This design was run with modified .lib files in place of the original ASAP7 PDK's. Gate delays, capacitances and power were changed (see the excerpt below), so these are not the results of the original ASAP7. The PDK's .lef, .gds and wire RC files are unchanged.

===== src/rtl/instr_encoder_loader.sv =====
// rtl/instr_encoder_loader.sv - packs decoded instruction fields into RV32I words and loads them into IMEM
module instr_encoder_loader #(
  parameter int ADDR_WIDTH = 10,
  parameter int BASE_ADDR  = 0
) (
  input  logic                  clk,
  input  logic                  rst,
  input  logic                  start,
  input  logic                  in_valid,
  output logic                  in_ready,
  input  logic                  in_last,
  input  logic [2:0]            op_class,
  input  logic [2:0]            funct3,
  input  logic                  alt,
  input  logic [4:0]            rd,
  input  logic [4:0]            rs1,
  input  logic [4:0]            rs2,
  input  logic [31:0]           imm,
  output logic                  imem_we,
  output logic [ADDR_WIDTH-1:0] imem_addr,
  output logic [31:0]           imem_wdata,
  output logic                  busy,
  output logic                  done,
  output logic                  error,
  output logic [ADDR_WIDTH:0]   count
);

  typedef enum logic [1:0] {IDLE, RUN, FINISH} state_t;

  localparam logic [ADDR_WIDTH-1:0] BASE = ADDR_WIDTH'(BASE_ADDR);
  localparam logic [31:0] NOP = 32'h0000_0013;

  state_t                state, state_nxt;
  logic [ADDR_WIDTH-1:0] addr;
  logic                  full;
  logic                  hs;
  logic                  illegal;
  logic                  fit12, fit13, fit21, shift;
  logic [31:0]           word, enc;

  assign hs = in_valid & in_ready;

  always_ff @(posedge clk or posedge rst) begin
    if (rst) state <= IDLE;
    else     state <= state_nxt;
  end

  always_comb begin
    state_nxt = state;
    in_ready  = 1'b0;
    busy      = 1'b0;
    case (state)
      IDLE:   if (start) state_nxt = RUN;
      RUN: begin
        in_ready = 1'b1;
        busy     = 1'b1;
        if (hs && in_last) state_nxt = FINISH;
      end
      FINISH: begin
        busy      = 1'b1;
        state_nxt = IDLE;
      end
      default: state_nxt = IDLE;
    endcase
  end

  // Range checks: all bits above the sign bit must replicate it.
  assign fit12 = (&imm[31:11]) | ~(|imm[31:11]);
  assign fit13 = (&imm[31:12]) | ~(|imm[31:12]);
  assign fit21 = (&imm[31:20]) | ~(|imm[31:20]);
  assign shift = (funct3 == 3'b001) || (funct3 == 3'b101);

  always_comb begin
    word    = 32'h0;
    illegal = 1'b0;
    case (op_class)
      3'd0: begin
        word    = {(alt ? 7'b0100000 : 7'b0), rs2, rs1, funct3, rd, 7'b0110011};
        illegal = alt && !((funct3 == 3'b000) || (funct3 == 3'b101));
      end
      3'd1: begin
        if (shift) begin
          word    = {1'b0, alt, 5'b0, imm[4:0], rs1, funct3, rd, 7'b0010011};
          illegal = alt && (funct3 != 3'b101);
        end else begin
          word    = {imm[11:0], rs1, funct3, rd, 7'b0010011};
          illegal = alt || !fit12;
        end
      end
      3'd2: begin
        word    = {imm[11:0], rs1, funct3, rd, 7'b0000011};
        illegal = (funct3 == 3'b011) || (funct3 == 3'b110) || (funct3 == 3'b111) || !fit12;
      end
      3'd3: begin
        word    = {imm[11:5], rs2, rs1, funct3, imm[4:0], 7'b0100011};
        illegal = (funct3 > 3'b010) || !fit12;
      end
      3'd4: word = {imm[31:12], rd, 7'b0110111};
      3'd5: begin
        word    = {imm[12], imm[10:5], rs2, rs1, funct3, imm[4:1], imm[11], 7'b1100011};
        illegal = (funct3 == 3'b010) || (funct3 == 3'b011) || !fit13 || imm[0];
      end
      3'd6: begin
        word    = {imm[11:0], rs1, funct3, rd, 7'b1100111};
        illegal = (funct3 != 3'b000) || !fit12;
      end
      default: begin
        word    = {imm[20], imm[10:1], imm[11], imm[19:12], rd, 7'b1101111};
        illegal = !fit21 || imm[0];
      end
    endcase
    enc = illegal ? NOP : word;
  end

  always_ff @(posedge clk or posedge rst) begin
    if (rst) begin
      addr       <= '0;
      full       <= 1'b0;
      imem_we    <= 1'b0;
      imem_addr  <= '0;
      imem_wdata <= '0;
      done       <= 1'b0;
      error      <= 1'b0;
      count      <= '0;
    end else begin
      imem_we <= 1'b0;
      done    <= (state == FINISH);
      if (state == IDLE && start) begin
        addr  <= BASE;
        full  <= 1'b0;
        count <= '0;
        error <= 1'b0;
      end
      if (hs) begin
        // Once the top word is written, further bundles are consumed but dropped.
        if (full) begin
          error <= 1'b1;
        end else begin
          imem_we    <= 1'b1;
          imem_addr  <= addr;
          imem_wdata <= enc;
          count      <= count + (ADDR_WIDTH+1)'(1);
          if (illegal) error <= 1'b1;
          if (addr == '1) full <= 1'b1;
          else            addr <= addr + ADDR_WIDTH'(1);
        end
      end
    end
  end

endmodule


===== config.mk =====
export PLATFORM = asap7
export DESIGN_NAME = instr_encoder_loader
export DESIGN_NICKNAME = d
export VERILOG_FILES = /design/src/rtl/instr_encoder_loader.sv
export SDC_FILE = /design/constraint.sdc
export NUM_CORES = 1
export LEC_CHECK = 0
export BC_NLDM_LIB_FILES = /design/modified/asap7sc7p5t_AO_RVT_FF_nldm_211120.lib /design/modified/asap7sc7p5t_INVBUF_RVT_FF_nldm_220122.lib /design/modified/asap7sc7p5t_OA_RVT_FF_nldm_211120.lib /design/modified/asap7sc7p5t_SIMPLE_RVT_FF_nldm_211120.lib /design/modified/asap7sc7p5t_SEQ_RVT_FF_nldm_220123.lib
export BUFFER_PORTS_ARGS = -buffer_cell BUFx2_ASAP7_75t_R
export CORE_MARGIN = 1
export CORE_UTILIZATION = 46
export CORNER = BC
export DETAILED_ROUTE_END_ITERATION = 7
export GPL_ROUTABILITY_DRIVEN = 0
export HOLD_SLACK_MARGIN = 6.0
export PLACE_DENSITY_LB_ADDON = 0.3
export SKIP_LAST_GASP = 1
export SLEW_MARGIN = 20
export SYNTH_ARGS = -nofsm -noshare
export SYNTH_HDL_FRONTEND = slang
export SYNTH_SLANG_ARGS = --single-unit

===== constraint.sdc =====
# times in ps, capacitances in fF
create_clock -name clk -period 301 [get_ports clk]
set_input_delay 60.2 -clock clk [delete_from_list [all_inputs] [get_ports clk]]
set_output_delay 60.2 -clock clk [all_outputs]
set_load 2 [all_outputs]

===== asap7_excerpts/config.mk =====
# Some lines of asap7/config.mk
# A value set with ?= is a default, which the design's own settings replace.
export DONT_USE_CELLS          = *x1p*_ASAP7* *xp*_ASAP7*
export DONT_USE_CELLS          += SDF* ICG*
export PLACE_DENSITY ?= 0.60
export MIN_ROUTING_LAYER       ?= M2
export MIN_CLK_ROUTING_LAYER   ?= M4
export MAX_ROUTING_LAYER       ?= M7

===== asap7_excerpts/tech.lef =====
# Some lines of asap7/lef/asap7_tech_1x_201209.lef
LAYER M2
  TYPE ROUTING ;
  DIRECTION HORIZONTAL ;
  WIDTH 0.018 ;
  PITCH 0.045 0.036 ;
END M2
LAYER M3
  TYPE ROUTING ;
  DIRECTION VERTICAL ;
  PITCH 0.036 ;
  WIDTH 0.018 ;
END M3
LAYER M4
  TYPE ROUTING ;
  DIRECTION HORIZONTAL ;
  PITCH 0.048 ;
  WIDTH 0.024 ;
END M4
LAYER M5
  TYPE ROUTING ;
  DIRECTION VERTICAL ;
  PITCH 0.048 ;
  WIDTH 0.024 ;
END M5
LAYER M6
  TYPE ROUTING ;
  DIRECTION HORIZONTAL ;
  PITCH 0.064 ;
  WIDTH 0.032 ;
END M6
LAYER M7
  TYPE ROUTING ;
  DIRECTION VERTICAL ;
  PITCH 0.064 ;
  WIDTH 0.032 ;
  TYPE ROUTING ;
  DIRECTION VERTICAL ;
END M7
# Some lines of asap7/lef/asap7sc7p5t_28_R_1x_220121a.lef
SITE asap7sc7p5t
  CLASS CORE ;
  SIZE 0.054 BY 0.270 ;
END asap7sc7p5t

===== asap7_excerpts/setRC.tcl =====
# Some lines of asap7/setRC.tcl
# Resistance in kohm and capacitance in fF, per um of wire. Final timing uses extracted values instead.
set_layer_rc -layer M2 -resistance 4.62311E-02 -capacitance 1.84542E-01
set_layer_rc -layer M3 -resistance 3.63251E-02 -capacitance 1.53955E-01
set_layer_rc -layer M4 -resistance 2.03083E-02 -capacitance 1.89434E-01
set_layer_rc -layer M5 -resistance 1.93005E-02 -capacitance 1.71593E-01
set_layer_rc -layer M6 -resistance 1.18619E-02 -capacitance 1.76146E-01
set_layer_rc -layer M7 -resistance 1.25311E-02 -capacitance 1.47030E-01
set_wire_rc -signal -resistance 3.23151E-02 -capacitance 1.73323E-01
set_wire_rc -clock -resistance 5.13971E-02 -capacitance 1.44549E-01

===== asap7_excerpts/modified/cells.lib =====
/* Modified .lib (not the original ASAP7 values) */
/* An excerpt, not the whole library; the values are the modified ones that the flow read. Cells:
   for some kinds of gate, the type with the most instances after synthesis. It also covers part of
   the worst setup path after synthesis. Delay tables are given for some arcs of that path, cut to
   the rows and columns near its slews and loads. Of an arc's conditions, only those that set its
   delay on the path are kept. The other tables are samples, cut to their first index points. All
   files have the units and conditions of the first. Other cells, attributes and tables are omitted.
   */
/* /design/modified/asap7sc7p5t_AO_RVT_FF_nldm_211120.lib (modified) */
library (asap7sc7p5t_AO_RVT_FF_nldm_211120) {
  delay_model : table_lookup;
  capacitive_load_unit (1,ff);
  leakage_power_unit : "1pW";
  time_unit : "1ps";
  voltage_unit : "1V";
  nom_voltage : 0.77;
  lu_table_template (delay_template_7x7_x1) {
    variable_1 : input_net_transition;
    variable_2 : total_output_net_capacitance;
  }
  cell (AO21x1_ASAP7_75t_R) {
    area : 0.08748;
    leakage_power () {
      value : 107.44;
    }
    pin (Y) {
      direction : output;
      function : "(A1 * A2) + (B)";
      max_capacitance : 46.08;
    }
    pin (A1) {
      direction : input;
      capacitance : 0.675809;
    }
    pin (A2) {
      direction : input;
      capacitance : 0.691249;
    }
    pin (B) {
      direction : input;
      capacitance : 0.691565;
    }
  }
  cell (AO31x2_ASAP7_75t_R) {
    area : 0.23328;
    pin (Y) {
      direction : output;
      function : "(A1 * A2 * A3) + (B)";
      max_capacitance : 92.16;
      timing () {
        related_pin : "A2";
        timing_sense : positive_unate;
        timing_type : combinational;
        cell_rise (delay_template_7x7_x1) {
          index_1 ("5, 10, 20");
          index_2 ("1.44, 2.88, 5.76");
          values ( \
            "12.9309, 15.0246, 18.6187", \
            "13.7398, 15.8331, 19.4271", \
            "15.2996, 17.4218, 21.025" \
          );
        }
      }
    }
    pin (A1) {
      direction : input;
      capacitance : 1.3479;
    }
    pin (A2) {
      direction : input;
      capacitance : 1.26186;
    }
    pin (A3) {
      direction : input;
      capacitance : 1.25088;
    }
    pin (B) {
      direction : input;
      capacitance : 1.08561;
    }
  }
}
/* /design/modified/asap7sc7p5t_INVBUF_RVT_FF_nldm_220122.lib (modified) */
library (asap7sc7p5t_INVBUF_RVT_FF_nldm_211120) {
  lu_table_template (delay_template_7x7_x1) {
    variable_1 : input_net_transition;
    variable_2 : total_output_net_capacitance;
  }
  power_lut_template (power_template_7x7_x1) {
    variable_1 : input_transition_time;
    variable_2 : total_output_net_capacitance;
  }
  cell (BUFx12f_ASAP7_75t_R) {
    area : 0.26244;
    pin (Y) {
      direction : output;
      function : "A";
      max_capacitance : 368.64;
      timing () {
        related_pin : "A";
        timing_sense : positive_unate;
        timing_type : combinational;
        cell_rise (delay_template_7x7_x1) {
          index_1 ("20, 40");
          index_2 ("11.52, 23.04, 46.08");
          values ( \
            "19.9502, 23.5952, 30.226", \
            "23.8387, 27.5452, 34.2244" \
          );
        }
      }
    }
    pin (A) {
      direction : input;
      capacitance : 2.86193;
    }
  }
  cell (BUFx2_ASAP7_75t_R) {
    area : 0.0729;
    leakage_power () {
      value : 129.598;
    }
    pin (Y) {
      direction : output;
      function : "A";
      max_capacitance : 92.16;
    }
    pin (A) {
      direction : input;
      capacitance : 0.634746;
    }
  }
  cell (BUFx6f_ASAP7_75t_R) {
    area : 0.1458;
    pin (Y) {
      direction : output;
      function : "A";
      max_capacitance : 184.32;
      timing () {
        related_pin : "A";
        timing_sense : positive_unate;
        timing_type : combinational;
        cell_rise (delay_template_7x7_x1) {
          index_1 ("20, 40");
          index_2 ("5.76, 11.52, 23.04");
          values ( \
            "19.2101, 22.5149, 28.646", \
            "23.189, 26.5766, 32.7055" \
          );
        }
      }
    }
    pin (A) {
      direction : input;
      capacitance : 1.46648;
    }
  }
  cell (INVx1_ASAP7_75t_R) {
    area : 0.04374;
    leakage_power () {
      value : 42.4011;
    }
    pin (Y) {
      direction : output;
      function : "!A";
      max_capacitance : 46.08;
      timing () {
        related_pin : "A";
        timing_sense : negative_unate;
        timing_type : combinational;
        cell_rise (delay_template_7x7_x1) {
          index_1 ("5, 10");
          index_2 ("0.72, 1.44");
          values ( \
            "8.03097, 11.0846", \
            "10.3164, 13.685" \
          );
        }
      }
      internal_power () {
        related_pin : "A";
        rise_power (power_template_7x7_x1) {
          index_1 ("5, 10");
          index_2 ("0.72, 1.44, 2.88");
          values ( \
            "0.152992, 0.157567, 0.161322", \
            "0.147305, 0.150059, 0.152846" \
          );
        }
      }
    }
    pin (A) {
      direction : input;
      capacitance : 0.642693;
    }
  }
}
/* /design/modified/asap7sc7p5t_OA_RVT_FF_nldm_211120.lib (modified) */
library (asap7sc7p5t_OA_RVT_FF_nldm_211120) {
  lu_table_template (delay_template_7x7_x1) {
    variable_1 : input_net_transition;
    variable_2 : total_output_net_capacitance;
  }
  cell (OA211x2_ASAP7_75t_R) {
    area : 0.11664;
    leakage_power () {
      value : 128.548;
    }
    pin (Y) {
      direction : output;
      function : "(A1 * B * C) + (A2 * B * C)";
      max_capacitance : 92.16;
      timing () {
        related_pin : "C";
        timing_sense : positive_unate;
        timing_type : combinational;
        when : "(A1 * A2 * B)";
        cell_fall (delay_template_7x7_x1) {
          index_1 ("5, 10");
          index_2 ("1.44, 2.88, 5.76");
          values ( \
            "28.7723, 31.851, 36.7423", \
            "30.3908, 33.4836, 38.3884" \
          );
        }
      }
    }
    pin (A1) {
      direction : input;
      capacitance : 0.454579;
    }
    pin (A2) {
      direction : input;
      capacitance : 0.479152;
    }
    pin (B) {
      direction : input;
      capacitance : 0.367094;
    }
    pin (C) {
      direction : input;
      capacitance : 0.375699;
    }
  }
  cell (OAI22x1_ASAP7_75t_R) {
    area : 0.1458;
    pin (Y) {
      direction : output;
      function : "(!A1 * !A2) + (!B1 * !B2)";
      max_capacitance : 46.08;
      timing () {
        related_pin : "B2";
        timing_sense : negative_unate;
        timing_type : combinational;
        when : "(A1 * A2 * !B1)";
        cell_rise (delay_template_7x7_x1) {
          index_1 ("5, 10, 20, 40");
          index_2 ("1.44, 2.88");
          values ( \
            "11.6227, 15.5863", \
            "13.2017, 17.1776", \
            "16.517, 20.4915", \
            "21.3827, 26.5245" \
          );
        }
      }
    }
    pin (A1) {
      direction : input;
      capacitance : 1.00602;
    }
    pin (A2) {
      direction : input;
      capacitance : 1.12156;
    }
    pin (B1) {
      direction : input;
      capacitance : 0.927688;
    }
    pin (B2) {
      direction : input;
      capacitance : 1.04938;
    }
  }
}
/* /design/modified/asap7sc7p5t_SIMPLE_RVT_FF_nldm_211120.lib (modified) */
library (asap7sc7p5t_SIMPLE_RVT_FF_nldm_250407) {
  lu_table_template (delay_template_7x7) {
    variable_1 : input_net_transition;
    variable_2 : total_output_net_capacitance;
  }
  power_lut_template (power_template_7x7) {
    variable_1 : input_transition_time;
    variable_2 : total_output_net_capacitance;
  }
  cell (AND2x2_ASAP7_75t_R) {
    area : 0.08748;
    cell_leakage_power : 105.098;
    leakage_power () {
      value : 105.098;
    }
    pin (Y) {
      direction : output;
      function : "(A * B)";
      max_capacitance : 92.16;
      timing () {
        related_pin : "A";
        timing_sense : positive_unate;
        timing_type : combinational;
        cell_rise (delay_template_7x7) {
          index_1 ("5, 10, 20");
          index_2 ("1.44, 2.88");
          values ( \
            "14.3666, 16.8266", \
            "15.3255, 17.7832", \
            "17.0369, 19.5076" \
          );
        }
      }
      internal_power () {
        related_pin : "B";
        rise_power (power_template_7x7) {
          index_1 ("5, 10");
          index_2 ("1.44, 2.88");
          values ( \
            "0.871986, 0.901105", \
            "0.8588, 0.884253" \
          );
        }
      }
    }
    pin (A) {
      direction : input;
      capacitance : 0.441111;
    }
    pin (B) {
      direction : input;
      capacitance : 0.450069;
    }
  }
  cell (NAND2x1_ASAP7_75t_R) {
    area : 0.08748;
    cell_leakage_power : 70.1019;
    leakage_power () {
      value : 70.1019;
    }
    pin (Y) {
      direction : output;
      function : "(!A) + (!B)";
      max_capacitance : 46.08;
      timing () {
        related_pin : "A";
        timing_sense : negative_unate;
        timing_type : combinational;
        cell_rise (delay_template_7x7) {
          index_1 ("5, 10");
          index_2 ("0.72, 1.44, 2.88");
          values ( \
            "8.99573, 11.3184, 15.8332", \
            "10.897, 13.2335, 17.7791" \
          );
        }
      }
    }
    pin (A) {
      direction : input;
      capacitance : 1.10056;
    }
    pin (B) {
      direction : input;
      capacitance : 1.10216;
    }
  }
  cell (NOR2x1_ASAP7_75t_R) {
    area : 0.08748;
    cell_leakage_power : 39.9094;
    leakage_power () {
      value : 39.9094;
    }
    pin (Y) {
      direction : output;
      function : "(!A * !B)";
      max_capacitance : 46.08;
      timing () {
        related_pin : "A";
        timing_sense : negative_unate;
        timing_type : combinational;
        cell_rise (delay_template_7x7) {
          index_1 ("5, 10, 20");
          index_2 ("0.72, 1.44");
          values ( \
            "9.81613, 12.5491", \
            "11.5793, 14.3995", \
            "13.8509, 17.2133" \
          );
        }
      }
    }
    pin (A) {
      direction : input;
      capacitance : 0.795291;
    }
    pin (B) {
      direction : input;
      capacitance : 0.806059;
    }
  }
  cell (OR3x1_ASAP7_75t_R) {
    area : 0.08748;
    cell_leakage_power : 107.026;
    leakage_power () {
      value : 107.026;
    }
    pin (Y) {
      direction : output;
      function : "(A) + (B) + (C)";
      max_capacitance : 46.08;
    }
    pin (A) {
      direction : input;
      capacitance : 0.581789;
    }
    pin (B) {
      direction : input;
      capacitance : 0.545736;
    }
    pin (C) {
      direction : input;
      capacitance : 0.575179;
    }
  }
  cell (OR4x1_ASAP7_75t_R) {
    area : 0.10206;
    pin (Y) {
      direction : output;
      function : "(A) + (B) + (C) + (D)";
      max_capacitance : 46.08;
      timing () {
        related_pin : "D";
        timing_sense : positive_unate;
        timing_type : combinational;
        cell_fall (delay_template_7x7) {
          index_1 ("5, 10");
          index_2 ("0.72, 1.44");
          values ( \
            "24.9679, 27.788", \
            "25.747, 28.565" \
          );
        }
      }
    }
    pin (A) {
      direction : input;
      capacitance : 0.584668;
    }
    pin (B) {
      direction : input;
      capacitance : 0.546144;
    }
    pin (C) {
      direction : input;
      capacitance : 0.544977;
    }
    pin (D) {
      direction : input;
      capacitance : 0.561094;
    }
  }
  cell (OR5x1_ASAP7_75t_R) {
    area : 0.11664;
    pin (Y) {
      direction : output;
      function : "(A) + (B) + (C) + (D) + (E)";
      max_capacitance : 46.08;
      timing () {
        related_pin : "E";
        timing_sense : positive_unate;
        timing_type : combinational;
        cell_fall (delay_template_7x7) {
          index_1 ("5, 10, 20");
          index_2 ("0.72, 1.44, 2.88");
          values ( \
            "30.8781, 33.9897, 39.0383", \
            "31.697, 34.8009, 39.8601", \
            "33.1223, 36.2286, 41.2808" \
          );
        }
      }
    }
    pin (A) {
      direction : input;
      capacitance : 0.504933;
    }
    pin (B) {
      direction : input;
      capacitance : 0.465005;
    }
    pin (C) {
      direction : input;
      capacitance : 0.463222;
    }
    pin (D) {
      direction : input;
      capacitance : 0.463583;
    }
    pin (E) {
      direction : input;
      capacitance : 0.499868;
    }
  }
  cell (TIEHIx1_ASAP7_75t_R) {
    area : 0.04374;
    cell_leakage_power : 0.67458;
    leakage_power () {
      value : 0.67458;
    }
    pin (H) {
      direction : output;
      function : "1";
    }
  }
  cell (XOR2x2_ASAP7_75t_R) {
    area : 0.16038;
    cell_leakage_power : 156.143;
    leakage_power () {
      value : 156.143;
    }
    pin (Y) {
      direction : output;
      function : "(A * !B) + (!A * B)";
      max_capacitance : 92.16;
      timing () {
        related_pin : "A";
        timing_sense : non_unate;
        timing_type : combinational;
        cell_rise (delay_template_7x7) {
          index_1 ("5, 10, 20");
          index_2 ("1.44, 2.88, 5.76");
          values ( \
            "19.7156, 21.9221, 25.6782", \
            "20.9679, 23.178, 26.9333", \
            "23.1459, 25.3578, 29.1156" \
          );
        }
      }
    }
    pin (A) {
      direction : input;
      capacitance : 1.09541;
    }
    pin (B) {
      direction : input;
      capacitance : 1.18991;
    }
  }
}
/* /design/modified/asap7sc7p5t_SEQ_RVT_FF_nldm_220123.lib (modified) */
library (asap7sc7p5t_SEQ_RVT_FF_nldm_220123) {
  lu_table_template (delay_template_7x7) {
    variable_1 : input_net_transition;
    variable_2 : total_output_net_capacitance;
  }
  power_lut_template (passive_power_template_7x1) {
    variable_1 : input_transition_time;
  }
  cell (DFFASRHQNx1_ASAP7_75t_R) {
    area : 0.37908;
    leakage_power () {
      value : 171.604;
    }
    pin (QN) {
      direction : output;
      function : "IQN";
      max_capacitance : 46.08;
      timing () {
        related_pin : "CLK";
        timing_sense : non_unate;
        timing_type : rising_edge;
        cell_rise (delay_template_7x7) {
          index_1 ("5, 10");
          index_2 ("0.72, 1.44");
          values ( \
            "31.7718, 34.8092", \
            "33.0747, 36.1209" \
          );
        }
      }
    }
    pin (CLK) {
      direction : input;
      capacitance : 0.377364;
      internal_power () {
        when : "(!D * !RESETN * !SETN * !QN)";
        rise_power (passive_power_template_7x1) {
          index_1 ("5, 10");
          values ( \
            "0.4014, 0.395592" \
          );
        }
      }
    }
    pin (D) {
      direction : input;
      capacitance : 0.467572;
    }
    pin (RESETN) {
      direction : input;
      capacitance : 0.602182;
    }
    pin (SETN) {
      direction : input;
      capacitance : 0.873345;
    }
    ff (IQN,IQNN) {
      clear : "!SETN";
      clocked_on : "CLK";
      next_state : "!D";
      preset : "!RESETN";
    }
  }
}

(results with the modified .lib)
# Word-level counts from Yosys, hierarchy flattened
# Cells that the tools add are included.
# word_totals
out_inout_bits	58
word_cells	99
reg_bits	69
in_bits	59
# classes
reduce_logical	33
muxes	28
add_sub_neg	2
n_bitwise	8
eq_ne	18
n_lt_le_gt_ge	1
# ops
cell	n
$pmux 32 s7	1
$mux 32	2
$mux 10	4
$mux 11	3
$reduce_and 21->1	1
$reduce_or 21->1	1
$reduce_and 20->1	1
$reduce_or 20->1	1
$eq 3x3->1 const B	6
$mux 1	13
$eq 3x2->1 const B	4
$logic_or 1x1->1	12
$reduce_and 12->1	1
$reduce_or 12->1	1
$add 11x1->11 const B	1
$add 10x1->10 const B	1
$eq 10x10->1 const B	1
$pmux 1 s7	1
$eq 3x1->1 const B	2
$logic_not 3->1	2
$mux 6	1
$logic_and 1x1->1	4
$logic_not 1->1	4
$mux 2	2
other kinds (13)	20

# Longest topological paths before layout
# logic_depth
depth_word	10
depth_mapped	9
mapped_depth_nobuf	7

# Worst setup path before layout
# No wires, ideal clock.
# synth_path
kind	input -> register
startpoint	in imm[19]
endpoint	reg imem_wdata[10]
path_stages	8
required_time_ps	288.5
setup_slack_ps	49.5
arrival_ps	239.0
setup_ps	12.5
path_buffers	2
cell_sequence	OR4x1 > OR5x1 > OR3x1 > OA211x2 > OAI22x1 > BUFx6f > BUFx12f > AO31x2
# synth_between
elab_chain_cells	8
word_cells_on_any_way	19
classes_between	mux (3); bitwise (4); reduce/logical (12)
# synth_rtl
element	line	source
start, declared	18	input logic [31:0] imm,
$reduce_or 21->1 / $reduce_or 20->1 (equally long branches)	68, 69	
$not 1->1, on equally long branches	68, 69	
$or 1x1->1, on equally long branches	68, 69	
$logic_not 1->1, on equally long branches	-	
$logic_or 1x1->1, on equally long branches	87, 101	
$mux 1 / $logic_or 1x1->1 (equally long branches)	82, 101	
$pmux 1 s7 *	76	case (op_class)
$mux 32 *	112	enc = illegal ? NOP : word;
end signal, assigned	141	imem_wdata <= enc;
end, declared	21	output logic [31:0] imem_wdata,
# Mark *: on every way between the ends. The rest lies on a longest branch, timed or not.
# A chain may end at the register's enable or synchronous reset.

# Worst setup path after layout
# layout_path
startpoint	reg state[0]
endpoint	out busy
# layout_between
elab_chain_cells	3
word_cells_on_any_way	4
classes_between	eq/ne (2); mux (1); reduce/logical (1)
# layout_rtl
element	line	source
start, declared	33	state_t state, state_nxt;
start signal, assigned	45	else state <= state_nxt;
$eq 2x2->1 / $eq 2x1->1 (equally long branches)	52	case (state)
$reduce_or 2->1 (no line) *	-	
$mux 1 *	52	
end, declared	22	output logic busy,
# Marks and branches as above.

# Use of the excerpt's cells after synthesis
# synth_cells_by_type
lib_cell	n	area_um2
INVx1	80	3.499
DFFASRHQNx1	68	25.777
AND2x2	37	3.237
AO21x1	30	2.624
NAND2x1	30	2.624
AO31x2	27	6.299
OR3x1	19	1.662
BUFx2	19	1.385
OA211x2	15	1.750
OR4x1	12	1.225
NOR2x1	12	1.050
OR5x1	4	0.467
BUFx12f	3	0.787
XOR2x2	2	0.321
BUFx6f	2	0.292
OAI22x1	1	0.146
TIEHIx1	1	0.044
types not in the excerpt (22)	109	11.941
all cells	471	65.129

# Cell delays on the worst setup path before layout
# No wires, ideal clock.
# synth_path_start
kind	input -> register
input_arrival_ps	60.2
# synth_arcs
lib_cell	arc	edge_in_out	input_transition_ps	load_cap_fF	arc_delay_ps
OR4x1	D to Y	fall to fall	0.0	0.50	23.3
OR5x1	E to Y	fall to fall	8.6	1.12	33.2
OR3x1	B to Y	fall to fall	13.3	0.37	19.4
OA211x2	C to Y	fall to fall	6.7	2.13	30.8
OAI22x1	B2 to Y	fall to rise	13.8	1.47	14.5
BUFx6f	A to Y	rise to rise	21.2	14.55	24.4
BUFx12f	A to Y	rise to rise	20.6	12.62	20.4
AO31x2	A2 to Y	rise to rise	12.8	0.47	12.8
# synth_capture
arrival_ps	239.0
required_time_ps	288.5
setup_slack_ps	49.5

(results with the modified .lib)
==> impl_metrics.env <==
export IMPL_synth_xor_area_share_pct=0.739
export IMPL_first_iter_violations=109
export IMPL_final_hold_viol_count=0
export IMPL_rows=43
export IMPL_slowest_stage="DFFASRHQNx1"
export IMPL_route_detailed_drc=0
export IMPL_drive_above_1_share_pct=40.0
export IMPL_core_area_um2=137
export IMPL_io_buffer_count=116
export IMPL_vias=4932
export IMPL_dp_cells=718
export IMPL_max_cap_viol_count=0
export IMPL_cts_root_buf="BUFx4"
export IMPL_rsz0062_at_grt="no"
export IMPL_syn2layout_area_growth_pct=19.7
export IMPL_dieArea_um2=193
export IMPL_worstSetupPathType="flip-flop to primary output"
export IMPL_cp_arrival_ps=171
export IMPL_slew_headroom_pct=63.9
export IMPL_async_flop_share_pct=100
export IMPL_stdcell_count=734
export IMPL_viasPerCell=6.72
export IMPL_netlist_top_cells_count="80 x INVx1, 68 x DFFASRHQNx1, 37 x AND2x2"
export IMPL_routedWlPerCell_um=1.93
export IMPL_slew_viol_final=0
export IMPL_synth_most_common_cell="INVx1"
export IMPL_dr_pass1_iters=4
export IMPL_ios=117
export IMPL_clk_latency_ps=52
export IMPL_path_max_fanout=5
export IMPL_n_fill_cell=775
export IMPL_path_cells="INVx1, AND2x2, OR2x2, BUFx2"
export IMPL_dp_hpwl_mm=1.11
export IMPL_clk_pin_slew_ps=17
export IMPL_synth_top_cell_by_area="DFFASRHQNx1"
export IMPL_die_h_um=13.9
export IMPL_synth_comb_area_leader="compound AO/OA/AOI/OAI gates"
export IMPL_synth_seq_cells=68
export IMPL_overflow=0
export IMPL_finalWirelength_mm=1.42
export IMPL_synthAdderAreaFrac_pct=0
export IMPL_cts_resized_gates=0
export IMPL_ant_nets=0
export IMPL_fin_worst_skew_ps=3.29
export IMPL_slowest_delay_ps=43
export IMPL_multi_input_area_um2=32.0
export IMPL_track_usage_pct=8.95
export IMPL_start_kind="flip-flop"
export IMPL_fmax_ghz=4.32
export IMPL_layout_min_cycle_time_ps=231
export IMPL_cts_setup_buffers=0
export IMPL_synthesis_area_um2=65.1
export IMPL_postSynthAreaPerCell_um2=0.138
export IMPL_required_ps=241
export IMPL_seq_area_um2=25.8
export IMPL_htree_levels=3
export IMPL_syn_inst=471
export IMPL_final_nets=702
export IMPL_yosysSeqAreaShare_pct=39.6
export IMPL_start_util_pct=47.4
export IMPL_cts_tree="built"
export IMPL_yosys_top_cells_area="DFFASRHQNx1 40%, AO31x2 9.7%, INVx1 5.4%"
export IMPL_final_util_pct=56.8
export IMPL_fp_dieW_um=13.9
export IMPL_cts_path_max_buffers=2
export IMPL_hold_path_class="input port to flip-flop"
export IMPL_yosysTopAreaCellShare_pct=39.6
export IMPL_yosysWarnings=1
export IMPL_grt_max_degree=53
export IMPL_worst_pin_slew_ps=116
export IMPL_p_leak_nw=46.3
export IMPL_setup_viol=0
export IMPL_grt_pass1_wl_mm=2.25
export IMPL_cts_hold_buf=0
export IMPL_tns_ps=0
export IMPL_crit_family="flip-flops"
export IMPL_clkSinkCount=68
export IMPL_ys_flop_type="DFFASRHQNx1"
export IMPL_cts_buffers=9
export IMPL_synth_cell_type_count=39
export IMPL_crit_path_end_kind="primary output"
export IMPL_status="finished clean"
export IMPL_finalPower_w=0.00141
export IMPL_post_route_period_util_pct=76.9
export IMPL_powerDensity_nw_per_um2=18100
export IMPL_vdd_drop_max_mv=4.26
export IMPL_path_buf_inv=2
export IMPL_synth_compound_area_share_pct=25.1
export IMPL_synthSimpleGateAreaFrac_pct=23.2
export IMPL_antenna_cells=0
export IMPL_first_global_vias=4661
routing by layer:
metal	up-vias	track usage, %	routed length (um)
M2	2661	20.1	525
M4	90	2.52	121
M7	-	0	0
M3	304	17.5	685
M6	0	0	0
M1	1877	-	-
M5	0	3.85	85
worst paths after layout:
kind,from,cells after the start,endpoint,slack [ps]
min in group asynchronous,rst,2,imem_we,40
setup reg to reg,state[1],6,addr[7],75
setup / recovery,state[0],4,busy,70
hold / removal,in_last,2,state[1],20
max in group asynchronous,rst,3,full,187
hold reg to reg,imem_wdata[3],1,imem_wdata[3],34
worst register-to-register path, stage by stage (launching register included):
cell         delay, ps
DFFASRHQNx1         41
INVx1               20
OR3x1               37
BUFx3               46
OR3x1               39
NAND2x1              9
OA211x2             21
stage by stage:
step / hold WS [ps] / worst slack [ps] / cell area (um2)
detailed placement: 33.6 / 26.1 / 76.3
CTS: 18.6 / 69.4 / 78.0
global route: 16.5 / 61.5 / 78.0
global placement: 33.0 / 28.6 / 76.3
floorplan: 31.6 / 49.5 / 68.1
finish: 19.8 / 69.6 / 78.0
area by class of cell:
class	count	share of cell area, %
clock inverter	1	0.0935
inverter	82	4.77
clock buffer	15	2.09
timing repair buffer	124	12.0
multi-input combinational	290	41.0
tie	68	3.81
tap	86	3.22
sequential	68	33.1
state kept, by name, summed over array words and instances (netlist names):
name        cells
imem_wdata     31
count          11
addr           10
imem_addr      10
state           2
done            1
error           1
full            1
imem_we         1
logic make-up after synthesis:
group           count (synthesis)
compound gates                120
other cells                     1
simple gates                  167
flops                          68
buf+inv                       112
xor+xnor                        3
where the power goes:
group | internal (W) | switching (W) | leakage (nW) | total (W)
Combinational | 0.000348 | 0.000318 | 37.8 | 0.000667
Clock | 0.000114 | 0.000101 | 1.94 | 0.000215
Sequential | 0.000481 | 0.0000458 | 6.52 | 0.000527
placed cells by master, fill, tap and decap left out, types with 2 or more instances in the layout:
cell type    count
BUFx2          117
TIEHIx1         68
AOI21x1          5
OA211x2         15
AND2x2          37
DFFASRHQNx1     68
AO31x2          27
OAI21x1         10
XOR2x2           2
AND4x1           4
OR2x2           11
OR3x1           19
OA21x2          14
INVx1           79
BUFx3            7
BUFx4f           2
BUFx6f           3
OR5x1            4
NOR2x1          12
NAND2x1         30
OR4x1           12
AO32x1           9
INVx2            2
AO21x1          30
AO221x2          5
BUFx4            9
AND3x1          34
No activity file was read; power rests on OpenSTA's default activity.
